**src/rtl/sdram_port_arbiter.sv**
```systemverilog
// Two-client arbiter for the SDRAM controller command port: round-robin write/read
// grants with a per-grant burst limit, outstanding-read tracking and init gating.
module sdram_port_arbiter #(
    parameter int unsigned ADDR_W        = 32,
    parameter int unsigned DATA_W        = 16,
    parameter int unsigned BURST_LEN     = 8,
    parameter int unsigned MAX_RD_OUTSTD = 4
) (
    input  logic              sdram_clk,
    input  logic              rst,
    input  logic              sdram_init_done,
    input  logic              wr_valid,
    output logic              wr_ready,
    input  logic [ADDR_W-1:0] wr_addr,
    input  logic [DATA_W-1:0] wr_data,
    input  logic              rd_valid,
    output logic              rd_ready,
    input  logic [ADDR_W-1:0] rd_addr,
    output logic [DATA_W-1:0] rd_data,
    output logic              rd_data_valid,
    output logic              cmd_valid,
    input  logic              cmd_ready,
    output logic              cmd_we,
    output logic [ADDR_W-1:0] cmd_addr,
    output logic [DATA_W-1:0] cmd_wdata,
    input  logic [DATA_W-1:0] cmd_rdata,
    input  logic              cmd_rdata_valid,
    output logic              grant_wr,
    output logic              grant_rd,
    output logic              rd_underflow
);
    localparam int unsigned BCNT_W = $clog2(BURST_LEN + 1);
    localparam int unsigned OCNT_W = $clog2(MAX_RD_OUTSTD + 1);
    localparam logic [BCNT_W-1:0] BEAT_LAST  = BCNT_W'(BURST_LEN - 1);
    localparam logic [OCNT_W-1:0] OUTSTD_MAX = OCNT_W'(MAX_RD_OUTSTD);

    typedef enum logic [1:0] {IDLE, GNT_WR, GNT_RD} state_t;
    typedef enum logic {SIDE_WR, SIDE_RD} side_t;

    state_t             state_q, state_d;
    side_t              last_grant_q, last_grant_d;
    logic [BCNT_W-1:0]  beat_cnt_q, beat_cnt_d;
    logic [OCNT_W-1:0]  rd_outstd_q, rd_outstd_d;
    logic               rd_underflow_q, rd_underflow_d;

    logic wq, rq, own_q, other_q, beat_acc, rd_acc, burst_end, enter;
    state_t other_state;

    always_comb begin
        wq = wr_valid & sdram_init_done;
        rq = rd_valid & sdram_init_done & (rd_outstd_q < OUTSTD_MAX);

        cmd_valid = 1'b0;
        cmd_we    = 1'b0;
        cmd_addr  = '0;
        cmd_wdata = '0;
        wr_ready  = 1'b0;
        rd_ready  = 1'b0;
        unique case (state_q)
            GNT_WR: begin
                cmd_valid = wq;
                cmd_we    = 1'b1;
                cmd_addr  = wr_addr;
                cmd_wdata = wr_data;
                wr_ready  = cmd_ready & sdram_init_done;
            end
            GNT_RD: begin
                cmd_valid = rq;
                cmd_addr  = rd_addr;
                rd_ready  = cmd_ready & rq;
            end
            default: ;
        endcase
    end

    always_comb begin
        beat_acc    = cmd_valid & cmd_ready;
        rd_acc      = beat_acc & (state_q == GNT_RD);
        burst_end   = beat_acc & (beat_cnt_q == BEAT_LAST);
        own_q       = (state_q == GNT_WR) ? wq : rq;
        other_q     = (state_q == GNT_WR) ? rq : wq;
        other_state = (state_q == GNT_WR) ? GNT_RD : GNT_WR;

        state_d      = state_q;
        enter        = 1'b0;
        last_grant_d = last_grant_q;
        beat_cnt_d   = beat_cnt_q;

        if (state_q == IDLE) begin
            if (wq && (!rq || last_grant_q == SIDE_RD)) begin
                state_d = GNT_WR;
                enter   = 1'b1;
            end else if (rq) begin
                state_d = GNT_RD;
                enter   = 1'b1;
            end
        end else if (!sdram_init_done) begin
            state_d = IDLE;
        end else if (burst_end || !own_q) begin
            // own_q still high here means the burst limit caused the release
            if (other_q) begin
                state_d = other_state;
                enter   = 1'b1;
            end else if (own_q) begin
                enter   = 1'b1;
            end else begin
                state_d = IDLE;
            end
        end

        if (enter) begin
            beat_cnt_d   = '0;
            last_grant_d = (state_d == GNT_WR) ? SIDE_WR : SIDE_RD;
        end else if (beat_acc) begin
            beat_cnt_d = beat_cnt_q + BCNT_W'(1);
        end

        rd_outstd_d    = rd_outstd_q;
        rd_underflow_d = rd_underflow_q;
        if (rd_acc && !cmd_rdata_valid) begin
            rd_outstd_d = rd_outstd_q + OCNT_W'(1);
        end else if (!rd_acc && cmd_rdata_valid) begin
            if (rd_outstd_q == '0) begin
                rd_underflow_d = 1'b1;
            end else begin
                rd_outstd_d = rd_outstd_q - OCNT_W'(1);
            end
        end
    end

    always_ff @(posedge sdram_clk or posedge rst) begin
        if (rst) begin
            state_q        <= IDLE;
            last_grant_q   <= SIDE_RD;
            beat_cnt_q     <= '0;
            rd_outstd_q    <= '0;
            rd_underflow_q <= 1'b0;
        end else begin
            state_q        <= state_d;
            last_grant_q   <= last_grant_d;
            beat_cnt_q     <= beat_cnt_d;
            rd_outstd_q    <= rd_outstd_d;
            rd_underflow_q <= rd_underflow_d;
        end
    end

    assign grant_wr      = (state_q == GNT_WR);
    assign grant_rd      = (state_q == GNT_RD);
    assign rd_underflow  = rd_underflow_q;
    assign rd_data       = cmd_rdata;
    assign rd_data_valid = cmd_rdata_valid;

endmodule

```
**config.mk**
```make
export PLATFORM = asap7
export DESIGN_NAME = sdram_port_arbiter
export DESIGN_NICKNAME = d
export VERILOG_FILES = /design/src/rtl/sdram_port_arbiter.sv
export SDC_FILE = /design/constraint.sdc
export NUM_CORES = 1
export LEC_CHECK = 0
export BUFFER_PORTS_ARGS = -buffer_cell BUFx2_ASAP7_75t_R
export CAP_MARGIN = 20
export CORE_MARGIN = 0.75
export CORE_UTILIZATION = 37
export CORNER = TC
export CTS_CLUSTER_DIAMETER = 15
export DETAILED_ROUTE_END_ITERATION = 10
export PLACE_DENSITY = 0.83
export SLEW_MARGIN = 20
export SYNTH_ARGS = -nofsm -noshare
export SYNTH_HDL_FRONTEND = slang
export SYNTH_SLANG_ARGS = --single-unit
```
**constraint.sdc**
```tcl
# times in ps, capacitances in fF
create_clock -name sdram_clk -period 290 [get_ports sdram_clk]
set_input_delay 29 -clock sdram_clk [delete_from_list [all_inputs] [get_ports sdram_clk]]
set_output_delay 29 -clock sdram_clk [all_outputs]
set_load 2 [all_outputs]
```
==> summary.md, run 1 <==
The kind of start point of the critical path was a flip-flop. Setup repair after global routing left no endpoint under its margin. The worst path in the final design needs a cycle of 278 ps, including I/O delays and setup. The routed via count divided by cell count came out at 6.32. In this design, the stage delay of the slowest critical-path cell is 78 ps. The final estimated routing congestion in global placement was 0.546. For the final total power, the log shows 346 uW. The logs give 0 for the number of remaining DRC errors and 1 for the number of warning messages in the yosys log. 175 I/O pins were placed. Count of endpoints failing setup in the final report: 0. For this design the static power due to leakage is 0.0256 uW. The run gives 5.36 ps as the final hold slack. The classification of the worst-slack hold path is input pin to asynchronous set/reset pin. The post-synthesis sequential element count is 11, and the wire length of the first global-routing pass is 976 um. The clock drives 11 sinks. After synthesis, the netlist uses 30 different library cells. The run gives 30.2 sq um as the placed standard-cell area. Signal arrival time at the worst endpoint: 249 ps. The number of buffers and inverters on the critical path is 2. At the pin with the least slew margin, the transition time is 99.1 ps.

The mapped netlist covers 19.8 sq um. TritonCTS created 3 clock buffers. For the overflow left after global routing, the log shows 0. The run gives 51.2 sq um as the core footprint. In this run the core area contains 26 standard-cell rows. The run gives 41 ps as the clock latency on the worst-skew pair. The tools report the total negative slack for setup checks as 0 ps.

The die width is 8.82 um. The run gives 30.9 sq um as the design area. The number of levels in the clock H-tree is 1, and the peak fanout along the critical path is 33. The iteration-0 DRC count of the detailed router is 35. The first detailed-routing pass took 3 iterations. For this run, the leading register cell type out of synthesis is DFFASRHQNx1_ASAP7_75t_R. The final clock skew was 3.74 ps; the fraction of registers with async set/reset was 100%. Ratio of cells with drive above 1 in the final layout: 58.3%.

The net count of the finished layout is 406. The die covers 77.8 sq um. The clock-pin transition on the worst setup and hold timing paths came out at 24 ps. The worst setup path is of the flip-flop to output port kind. The initial standard-cell utilization of the core was 38.8%; the count of hold-fix buffers inserted at cts was 0. After layout, the worst path uses 95.8% of the clock period. Relative to the synthesized area, the layout overhead comes to 55.5%.

TritonCTS built the clock tree. A synthesized cell averages 0.115 sq um. Detailed placement finished with a half-perimeter wire length of 531 um. VDD sags by at most 2.08 mV. In this run the remaining antenna-violating nets after routing total 0.

The repair_antennas step left the layout with diodes totalling 0. The root buffer cell chosen for the clock tree is BUFx2_ASAP7_75t_R. The final route contains 2239 vias. Synthesis produced a netlist whose cell count is 172. The global router's overall resource usage came out at 9.69%. The pin count of the biggest net entering global routing was 35.

Final routed wirelength across all metal layers: 625 um. The slowest stage of the critical path is the DFFASRHQNx1_ASAP7_75t_R cell. Power per unit of standard cell area: 11200 nW/um^2. STA classifies the critical path endpoint as an output port. The clock passes through at most 2 buffers. Measured against its own limit, the worst slew margin works out to 69.0%. The final number of hold-violating endpoints is 0. Traced cell by cell, the critical path runs through INVx2 > AND2x4 > AO22x1 > BUFx2. The highest achievable clock rate was 3600 MHz.

The flow ran to the end, and the final reports show no timing, DRC or antenna violations. The sequential fraction of the synthesis area was 21.0%; the data required time at the worst endpoint was 261 ps. Gate family responsible for the most delay along the worst path: flip-flops. The number of max-capacitance violations reported is 0, and the post-detailed-route wirelength per cell is 1.77 um.

The number of global-route vias before repair came out at 2262. From bottom edge to top edge, the die measures 8.82 um. Port buffering added 142 buffers. The final max-slew violation count is 0.
==> flip-flops by register name (all words and copies together), names as in the netlist <==
signal,count
rd_underflow,1
last_grant_q,1
rd_outstd_q,3
beat_cnt_q,4
state_q,2
==> placed cells by master, fill, tap and decap left out, types with 2 or more instances in the layout <==
master,n
NOR2x1_ASAP7_75t_R,3
OR4x1_ASAP7_75t_R,3
AND3x1_ASAP7_75t_R,26
AND2x2_ASAP7_75t_R,8
DFFASRHQNx1_ASAP7_75t_R,11
NAND2x1_ASAP7_75t_R,4
AO21x1_ASAP7_75t_R,8
AOI22x1_ASAP7_75t_R,2
INVx1_ASAP7_75t_R,13
TIEHIx1_ASAP7_75t_R,11
AND2x4_ASAP7_75t_R,2
AOI21x1_ASAP7_75t_R,3
AO22x1_ASAP7_75t_R,32
OA21x2_ASAP7_75t_R,4
BUFx2_ASAP7_75t_R,145
OR3x1_ASAP7_75t_R,3
OA211x2_ASAP7_75t_R,3
OAI21x1_ASAP7_75t_R,3
INVx2_ASAP7_75t_R,2
BUFx3_ASAP7_75t_R,4
==> Yosys cell counts (3+ instances only) <==
master / count / area [sq um]
OA21x2_ASAP7_75t_R: 4 / 0.408
OA211x2_ASAP7_75t_R: 3 / 0.350
AO21x1_ASAP7_75t_R: 8 / 0.700
AO22x1_ASAP7_75t_R: 32 / 4.20
NAND2x1_ASAP7_75t_R: 4 / 0.350
AND2x2_ASAP7_75t_R: 10 / 0.875
OR4x1_ASAP7_75t_R: 3 / 0.306
OR3x1_ASAP7_75t_R: 3 / 0.262
NOR2x1_ASAP7_75t_R: 3 / 0.262
INVx1_ASAP7_75t_R: 14 / 0.612
OAI21x1_ASAP7_75t_R: 3 / 0.350
AOI21x1_ASAP7_75t_R: 3 / 0.350
BUFx2_ASAP7_75t_R: 29 / 2.11
DFFASRHQNx1_ASAP7_75t_R: 11 / 4.17
AND3x1_ASAP7_75t_R: 26 / 2.27
==> area by class of cell <==
cell class	instances	area, sq um
Fill cell	297	20.3
Tap cell	52	1.52
Tie cell	11	0.481
Inverter	15	0.685
Clock buffer	4	0.423
Multi-Input combinational cell	114	12.7
Timing Repair Buffer	147	10.8
Sequential cell	11	4.17
==> stage by stage <==
| step | util [%] | setup slack [ps] | cells |
|---|---|---|---|
| after floorplan | - | 31.5 | 182 |
| after global placement | 58.9 | 37.2 | 349 |
| after detailed placement | 58.9 | 30.4 | 349 |
| after CTS | 60.0 | 5.95 | 353 |
| after global routing | 60.3 | 1.19 | 354 |
| final | 60.3 | 12.0 | 354 |
==> worst paths after layout <==
kind,startpoint,endpoint,slack [ps],depth (start not counted)
worst max-delay path,state_q[1],cmd_addr[20],12,4
worst min-delay path,rst,rd_underflow,5,2
worst max register to register,state_q[1],state_q[0],25,5
worst min register to register,last_grant_q,last_grant_q,62,1
max in group asynchronous,rst,last_grant_q,234,2
min in group sdram_clk,wr_valid,state_q[1],35,4
==> layer usage <==
layer  vias up  track usage [%]  wire length [um]
M3         224             17.9               260
M4         101             4.69                97
M2        1048             18.7               193
M5          12             6.10                72
M7           -                0                 0
M6           0            0.618                 2
M1         854                -                 -
==> logic make-up after synthesis <==
logic type,Yosys count,synth area share (%)
AOI/OAI and AO/OA,59,37.4
xor gates and xnor gates,3,2.50
buffers and inverters,46,15.2
DFF,11,21.0
other,1,0.220
and+or+nand+nor,52,23.7
==> repair_timing <==
item                                    CTS  global route
endpoints found under the setup margin   32            32
resized for setup                         2             3
pin swaps                                 0             0
setup buffers                             0             1
==> power by group <==
group	internal (uW)	total [uW]	switching, uW
registers	43.1	55.1	12.0
clock network	25.0	40.9	15.9
logic	123	250	126
total	191	346	154
Power figures use the tool's default switching activity.
==> run 2, diff against run 1 <==
==> constraint.sdc (replaced) <==
# times in ps, capacitances in fF
create_clock -name sdram_clk -period 305 [get_ports sdram_clk]
set_input_delay 30.5 -clock sdram_clk [delete_from_list [all_inputs] [get_ports sdram_clk]]
set_output_delay 30.5 -clock sdram_clk [all_outputs]
set_load 2 [all_outputs]
==> run 2 against run 1 <==
First-iteration DRC count down 66%. Critical path type unchanged. Final area down 0.52%. Utilization down 0.31 points. Clock skew about the same. Non-clock buffer count down 1. Critical endpoint is now cmd_addr[2]. Power down 5.7%. Count of clock-buffer cells in the layout unchanged. Wire length up 1.4%. Worst hold slack better by 1.2 ps.
==> summary.md, run 2 (synthesis results as in run 1) <==
The flow ran to the end, and the final reports show no timing, DRC or antenna violations. The initial standard-cell utilization of the core is 38.8% (unchanged), and the proportion of power drawn by flip-flops and latches is 15.9% (about the same). The library cells used most frequently in the layout, excluding fill and tap cells, are BUFx2_ASAP7_75t_R, AO22x1_ASAP7_75t_R, AND3x1_ASAP7_75t_R, INVx1_ASAP7_75t_R. The final routed wirelength across all metal layers was 634 um (+1.4%).

The run gives 0 (unchanged) as the buffer count from post-CTS setup fixing. The final estimated routing congestion in global placement is 0.563 (+3.0%). The tools report the kind of start point of the critical path as a flip-flop. The area of the die is 77.8 sq um (unchanged). The footprint of the flip-flops and latches came out at 4.17 sq um (unchanged). The tools report the launching instance or port of the critical path as state_q[1]. The number of max-capacitance violations reported came out at 0 (unchanged). The area occupied by multi-input gates is 12.7 sq um (unchanged), and the count of hold-fix buffers inserted at cts is 0 (unchanged). The endpoint identified for the worst register-to-register timing path is state_q[0].

The tools report the global router's overall resource usage as 9.65% (-0.038 points). The worst reg-to-reg setup slack is 38 ps (+13 ps), and the final total power is 326 uW (-5.7%). The logs give 3490 MHz for the highest achievable clock rate and 175 (unchanged) for the count of pins on the block boundary. Detailed-routing iteration count for the pre-antenna-repair pass: 4 (+1).

Pin count of the biggest net entering global routing: 35 (unchanged). The proportion of power drawn by combinational gates was 72.1% (about the same); the residual antenna-violating net count after detailed routing was 0 (unchanged). The logs give 0 ps (unchanged) for the total negative slack for setup checks and 12 (-66%) for the iteration-0 DRC count of the detailed router. For the number of global-route vias before repair, the log shows 2154 (-4.8%). The root buffer cell chosen for the clock tree is BUFx2_ASAP7_75t_R. The total instance count after detailed placement is 349 (unchanged), and the leakage power of the design is 0.0253 uW (-1.2%). The run gives 41 ps (about the same) as the clock latency on the worst-skew pair. The gate family responsible for the most delay along the worst path is flip-flops. The actual transition at the worst max-transition pin was 98.8 ps (-0.309 ps). The vertical die dimension works out to 8.82 um (unchanged). The peak per-stage delay on the critical path came out at 72 ps (-5 ps). The post-detailed-route wirelength per cell came out at 1.80 um (+1.7%). The run gives 405 (-0.25%) as the layout net count. On the critical path, the stage with the largest delay is an instance of DFFASRHQNx1_ASAP7_75t_R. The antenna diode count was 0 (unchanged); the number of sinks driven by the clock tree was 11 (unchanged).

For the placed standard-cell area, the log shows 30.2 sq um (unchanged). Subtracting the final worst setup slack from the clock period gives 286 ps. The final clock skew is 3.74 ps (+0.00190 ps), and the switching power summed over all nets is 146 uW (-5.4%).

For the data required time at the worst endpoint, the log shows 275 ps (+14 ps). The run gives 0 (unchanged) as the count of endpoints failing setup in the final report. Core footprint: 51.2 sq um (unchanged). The final number of hold-violating endpoints was 0 (unchanged). The largest registers in the layout are beat_cnt_q (4), rd_outstd_q (3), state_q (2). The via count came out at 2242 (+0.13%). The wire length of the first global-routing pass is 968 um (-0.82%), and the number of levels in the clock H-tree is 1 (unchanged). The post-DP HPWL was 536 um (+0.83%); the sum of buffers and inverters on the critical path was 2 (unchanged). The number of buffers between clock root and the deepest sink is 2 (unchanged), and the ratio of cells with drive above 1 in the final layout is 57.8% (-0.47 points). Clock network power share: 12.0% (+0.2 points). The clock-pin transition on the worst setup and hold timing paths works out to 24 ps (about the same). The startpoint of the lowest-slack register-to-register path is state_q[1].

The non-filler instance count after layout was 353 (-0.28%). The power per unit of standard cell area came out at 10600 nW/um^2 (-5.2%). The top register by number of flip-flops is beat_cnt_q. The path class of the tightest hold or removal check is input pin to asynchronous set/reset pin. The routed via count divided by cell count came out at 6.35 (+0.42%). The tools report the layout filler cell count as 306 (+3.0%). The final hold slack is 6.55 ps (+1.19 ps), and the internal power contribution is 180 uW (-5.9%).

The switching power share of the total was 44.7% (+0.15 points). The length of routed M3 wiring was 250 um (-3.8%); the peak fanout along the critical path was 34 (+3.0%). The standard-cell row count is 26 (unchanged), and the area overhead of the layout relative to synthesis is 54.7%. TritonCTS built the clock tree. Most common cell after layout, fill and taps aside: BUFx2_ASAP7_75t_R. The cell depth of the worst flop-to-flop path is 5 (unchanged), and the number of remaining DRC errors is 0 (unchanged). The run gives 2.45 mV (+18%) as the maximum VDD drop. Count of port buffers added during placement: 142 (unchanged). The final max-slew violation count is 0 (unchanged). The signal on the critical path passes through BUFx3 > AND2x4 > AO22x1 > BUFx2. The worst-case headroom to the max-slew limit is 69.1% (+0.096 points), and the die width is 8.82 um (unchanged). For the signal arrival time at the worst endpoint, the log shows 256 ps (+7 ps).

STA classifies the critical path endpoint as an output port. The routed length on M2 is 196 um (+1.6%). The number of flip-flops under the largest register name came out at 4 (unchanged). The critical path in this run is classified as flip-flop to output port. Setup repair after global routing left no endpoint under its margin. The logs give 30.7 sq um (-0.52%) for the design area and 0 (unchanged) for the overflow left after global routing.

The fraction of the cycle the final worst path needs works out to 93.8%. The run gives 3 (unchanged) as the number of buffers inserted during clock tree synthesis. The run gives 105 um (+8.2%) as the amount of wire on M4 after detailed routing.
run 2: cell types whose count changed in the layout (fill, tap and decap cells not counted):
cell and change:
INVx1_ASAP7_75t_R +1, INVx2_ASAP7_75t_R -1, BUFx6f_ASAP7_75t_R -1
run 2: worst max path at each step:
| stage | end | slack, ps | cells after the start |
|---|---|---|---|
| floorplan | rd_outstd_q[0] | 46 | 6 |
| global placement | rd_outstd_q[0] | 51 | 5 |
| detailed placement | rd_outstd_q[0] | 46 | 5 |
| CTS | cmd_addr[0] | 2 | 4 |
| global route | cmd_addr[24] | 8 | 4 |
| finish | cmd_addr[2] | 19 | 4 |
run 2: area by class of cell:
cell class | count | share of cell area (%)
inverter | 15 | 2.19
clock buffer | 4 | 1.38
sequential | 11 | 13.6
timing repair buffer | 146 | 34.9
tap | 52 | 4.94
multi-input combinational | 114 | 41.5
tie | 11 | 1.57
run 2: timing repair:
action / 4_1_cts / 5_1_grt
resized for setup: 1 / 1
gates cloned: 0 / 0
endpoints found under the setup margin: 30 / 32
run 2: layer usage:
metal	global-route usage, %	vias to the layer above	part of all wire (%)
M1	-	852	-
M2	20.2	1044	31
M3	16.4	233	39
M4	4.69	101	17
M5	6.21	12	12
M6	0.618	0	0.32
M7	0	-	0
run 2: stage by stage:
step	utilization, %	setup slack [ps]
after global routing	60.0	7.83
after CTS	59.9	2.10
after global placement	58.9	51.1
after detailed placement	58.9	46.2
after floorplan	-	46.5
final	60.0	18.8
run 2: power by group through the flow:
| stage | logic [uW] | clock network, uW | registers, uW |
|---|---|---|---|
| after floorplan | 167 | 0 | 47.6 |
| after global placement | 232 | 0 | 52.6 |
| after detailed placement | 233 | 0 | 52.8 |
| after CTS | 235 | 39.9 | 51.9 |
| after global routing | 246 | 42.1 | 52.7 |
| final | 235 | 39.2 | 51.8 |
==> run 3, diff against run 2 <==
--- a/config.mk
+++ b/config.mk
@@ -7,7 +7,8 @@
 export LEC_CHECK = 0
 export BUFFER_PORTS_ARGS = -buffer_cell BUFx2_ASAP7_75t_R
 export CAP_MARGIN = 20
-export CORE_MARGIN = 0.75
+export CORE_ASPECT_RATIO = 0.5
+export CORE_MARGIN = 1
 export CORE_UTILIZATION = 37
 export CORNER = TC
 export CTS_CLUSTER_DIAMETER = 15
==> constraint.sdc (replaced) <==
# times in ps, capacitances in fF
create_clock -name sdram_clk -period 320 [get_ports sdram_clk]
set_input_delay 32 -clock sdram_clk [delete_from_list [all_inputs] [get_ports sdram_clk]]
set_output_delay 32 -clock sdram_clk [all_outputs]
set_load 2 [all_outputs]
==> run 3 against run 2 <==
Critical path depth is the same. Count of clock-buffer cells in the layout is the same. Final area shrank 1.9%. Register-to-register slack gained 23 ps. Power shrank 5.0%. Critical path type unchanged. Largest power group unchanged.
==> summary.md, run 3 (synthesis results as in run 1) <==
The setup slack of the critical path after layout is 13.2 ps (-5.62 ps), and the clock latency on the worst-skew pair is 41 ps (about the same). The number of cells on the critical path works out to 4 (unchanged). The final estimated routing congestion in global placement was 0.506 (-10%); the die width was 12.4 um (+40%). The ratio of cells with drive above 1 in the final layout is 57.8% (unchanged). The area of the die was 88.7 sq um (+14%); the global router's overall resource usage was 8.76% (-0.89 points). The post-detailed-route wirelength per cell was 2.02 um (+13%); the post-DP HPWL was 598 um (+12%). The power per unit of standard cell area was 10300 nW/um^2 (-3.1%). The count of hold-fix buffers inserted at cts was 0 (unchanged); the number of remaining DRC errors was 0 (unchanged). Walking the worst path, the cells encountered are BUFx3 > AND2x2 > AO22x1 > BUFx2. The final number of hold-violating endpoints was 0 (unchanged).

Buffer type at the clock tree root: BUFx2_ASAP7_75t_R. For the iteration-0 DRC count of the detailed router, the log shows 33 (+21). The number of sinks driven by the clock tree was 11 (unchanged); the number of max-capacitance violations reported was 0 (unchanged).

The data required time at the worst endpoint is 288 ps (+13 ps), and the number of buffers between clock root and the deepest sink is 2 (unchanged). The leakage power of the design was 0.0251 uW (-0.82%). For the worst-case headroom to the max-slew limit, the log shows 69.2% (about the same). The count of instances resized after the clock tree is built was 0 (-1). The peak fanout along the critical path came out at 34 (unchanged).

The tools report the worst reg2reg path endpoint as state_q[0]. Signal arrival time at the worst endpoint: 275 ps (+19 ps). TritonCTS built the clock tree. The maximum VDD drop is 4.35 mV (+77%).

STA classifies the critical path startpoint as a flip-flop. The sum of buffers and inverters on the critical path works out to 2 (unchanged). The cell depth of the worst flop-to-flop path is 5 (unchanged), and the number of global-route vias before repair is 2194 (+1.9%). The fraction of the cycle the final worst path needs was 95.9%. The critical setup path kind is flip-flop to output port. The run gives 0 (unchanged) as the antenna diode count. The vertical die dimension was 7.18 um (-19%). The final routed wirelength across all metal layers is 682 um (+7.6%), and the time the worst path needs with I/O delays and setup is 307 ps. Gate family responsible for the most delay along the worst path: flip-flops. The tools report the worst reg-to-reg setup slack as 60 ps (+23 ps). The actual transition at the worst max-transition pin is 98.6 ps (-0.174 ps). The final clock skew is 3.28 ps (-0.466 ps), and the total negative slack for setup checks is 0 ps (unchanged). The clock-pin transition on the worst setup and hold timing paths works out to 25 ps (about the same). The min-delay analysis places its worst path in the category input pin to asynchronous set/reset pin. The count of port buffers added during placement was 142 (unchanged). The layout net count is 405 (unchanged). In this run the critical register-to-register path is launched from state_q[1].

The flow ran to the end, and the final reports show no timing, DRC or antenna violations. Setup repair after global routing left no endpoint under its margin. The number of flip-flops under the largest register name came out at 4 (unchanged). In the layout the commonest cells are BUFx2_ASAP7_75t_R, AO22x1_ASAP7_75t_R, AND3x1_ASAP7_75t_R, INVx1_ASAP7_75t_R. Cell type of the slowest stage on the worst timing path: DFFASRHQNx1_ASAP7_75t_R.

The top register by number of flip-flops was beat_cnt_q. The detailed-routing iteration count for the pre-antenna-repair pass was 2 (-2); the highest achievable clock rate was 3260 MHz. The residual antenna-violating net count after detailed routing was 0 (unchanged).

The tools report the capturing element type of the critical path as an output port. Initial standard-cell utilization of the core: 39.6% (+0.81 points). The routed via count divided by cell count was 6.66 (+4.9%); the area overhead of the layout relative to synthesis was 51.7%. The count of endpoints failing setup in the final report came out at 0 (unchanged). Number of buffers inserted during clock tree synthesis: 3 (unchanged). The standard-cell row count was 18 (-31%); the core footprint was 50.1 sq um (-2.1%). The tools report the overflow left after global routing as 0 (unchanged). The library cell used most frequently in the layout, excluding fill and tap cells, is BUFx2_ASAP7_75t_R. Pin count of the biggest net entering global routing: 35 (unchanged).

The number of levels in the clock H-tree came out at 1 (unchanged). The worst slack at placement is 60.7 ps (+14.5 ps), and the final max-slew violation count is 0 (unchanged). The buffer count from post-CTS setup fixing was 0 (unchanged); the peak per-stage delay on the critical path was 66 ps (-6 ps). The via count was 2245 (+0.13%); the wire length of the first global-routing pass was 1010 um (+4.1%).

In the final layout, the registers with the most flip-flops are beat_cnt_q (4), rd_outstd_q (3), state_q (2). For the count of pins on the block boundary, the log shows 175 (unchanged).
-- run 3: cell count changes in the layout (fill, tap and decap cells not counted) --
cell                change
AND2x2_ASAP7_75t_R      +2
AND2x4_ASAP7_75t_R      -2
-- run 3: area by class of cell --
cell class / count / area (sq um)
Clock buffer: 4 / 0.423
Fill cell: 288 / 20.0
Inverter: 15 / 0.671
Multi-Input combinational cell: 114 / 12.6
Sequential cell: 11 / 4.17
Tap cell: 36 / 1.05
Tie cell: 11 / 0.481
Timing Repair Buffer: 146 / 10.7
-- run 3: worst max path at each step --
| stage | from | end | slack, ps |
|---|---|---|---|
| floorplan | state_q[1] | rd_outstd_q[0] | 61 |
| global placement | rd_outstd_q[2] | rd_outstd_q[0] | 66 |
| detailed placement | rd_outstd_q[2] | rd_outstd_q[0] | 61 |
| CTS | state_q[1] | cmd_addr[2] | 16 |
| global route | state_q[1] | cmd_addr[18] | 5 |
| finish | state_q[1] | cmd_addr[18] | 13 |
-- run 3: metrics by stage --
step / total power [uW] / std cells / hold slack, ps / instance area (sq um) / util [%]
detailed placement: 274 / 333 / 57.5 / 29.7 / 59.2
CTS: 311 / 337 / 8.67 / 30.1 / 60.1
global placement: 271 / 333 / 56.7 / 29.7 / 59.2
finish: 310 / 337 / 8.80 / 30.1 / 60.1
global route: 321 / 337 / 8.67 / 30.1 / 60.1
floorplan: 204 / 182 / 34.2 / 20.3 / -
-- run 3: per-layer routing --
layer	wire length (um)	part of all wire, %	vias up	track usage [%]
M5	91	13	4	6.14
M4	107	16	120	2.94
M2	201	29	1063	17.3
M6	0	0	0	0.142
M3	282	41	206	16.9
M1	-	-	852	-
M7	0	0	-	0
-- run 3: where the power goes --
group	total, uW	leakage (uW)	internal, uW	switching, uW
Combinational	223	0.0229	108	115
Clock	37.8	0.000512	22.6	15.2
Sequential	48.8	0.00173	39.0	9.79
Total	310	0.0251	170	140
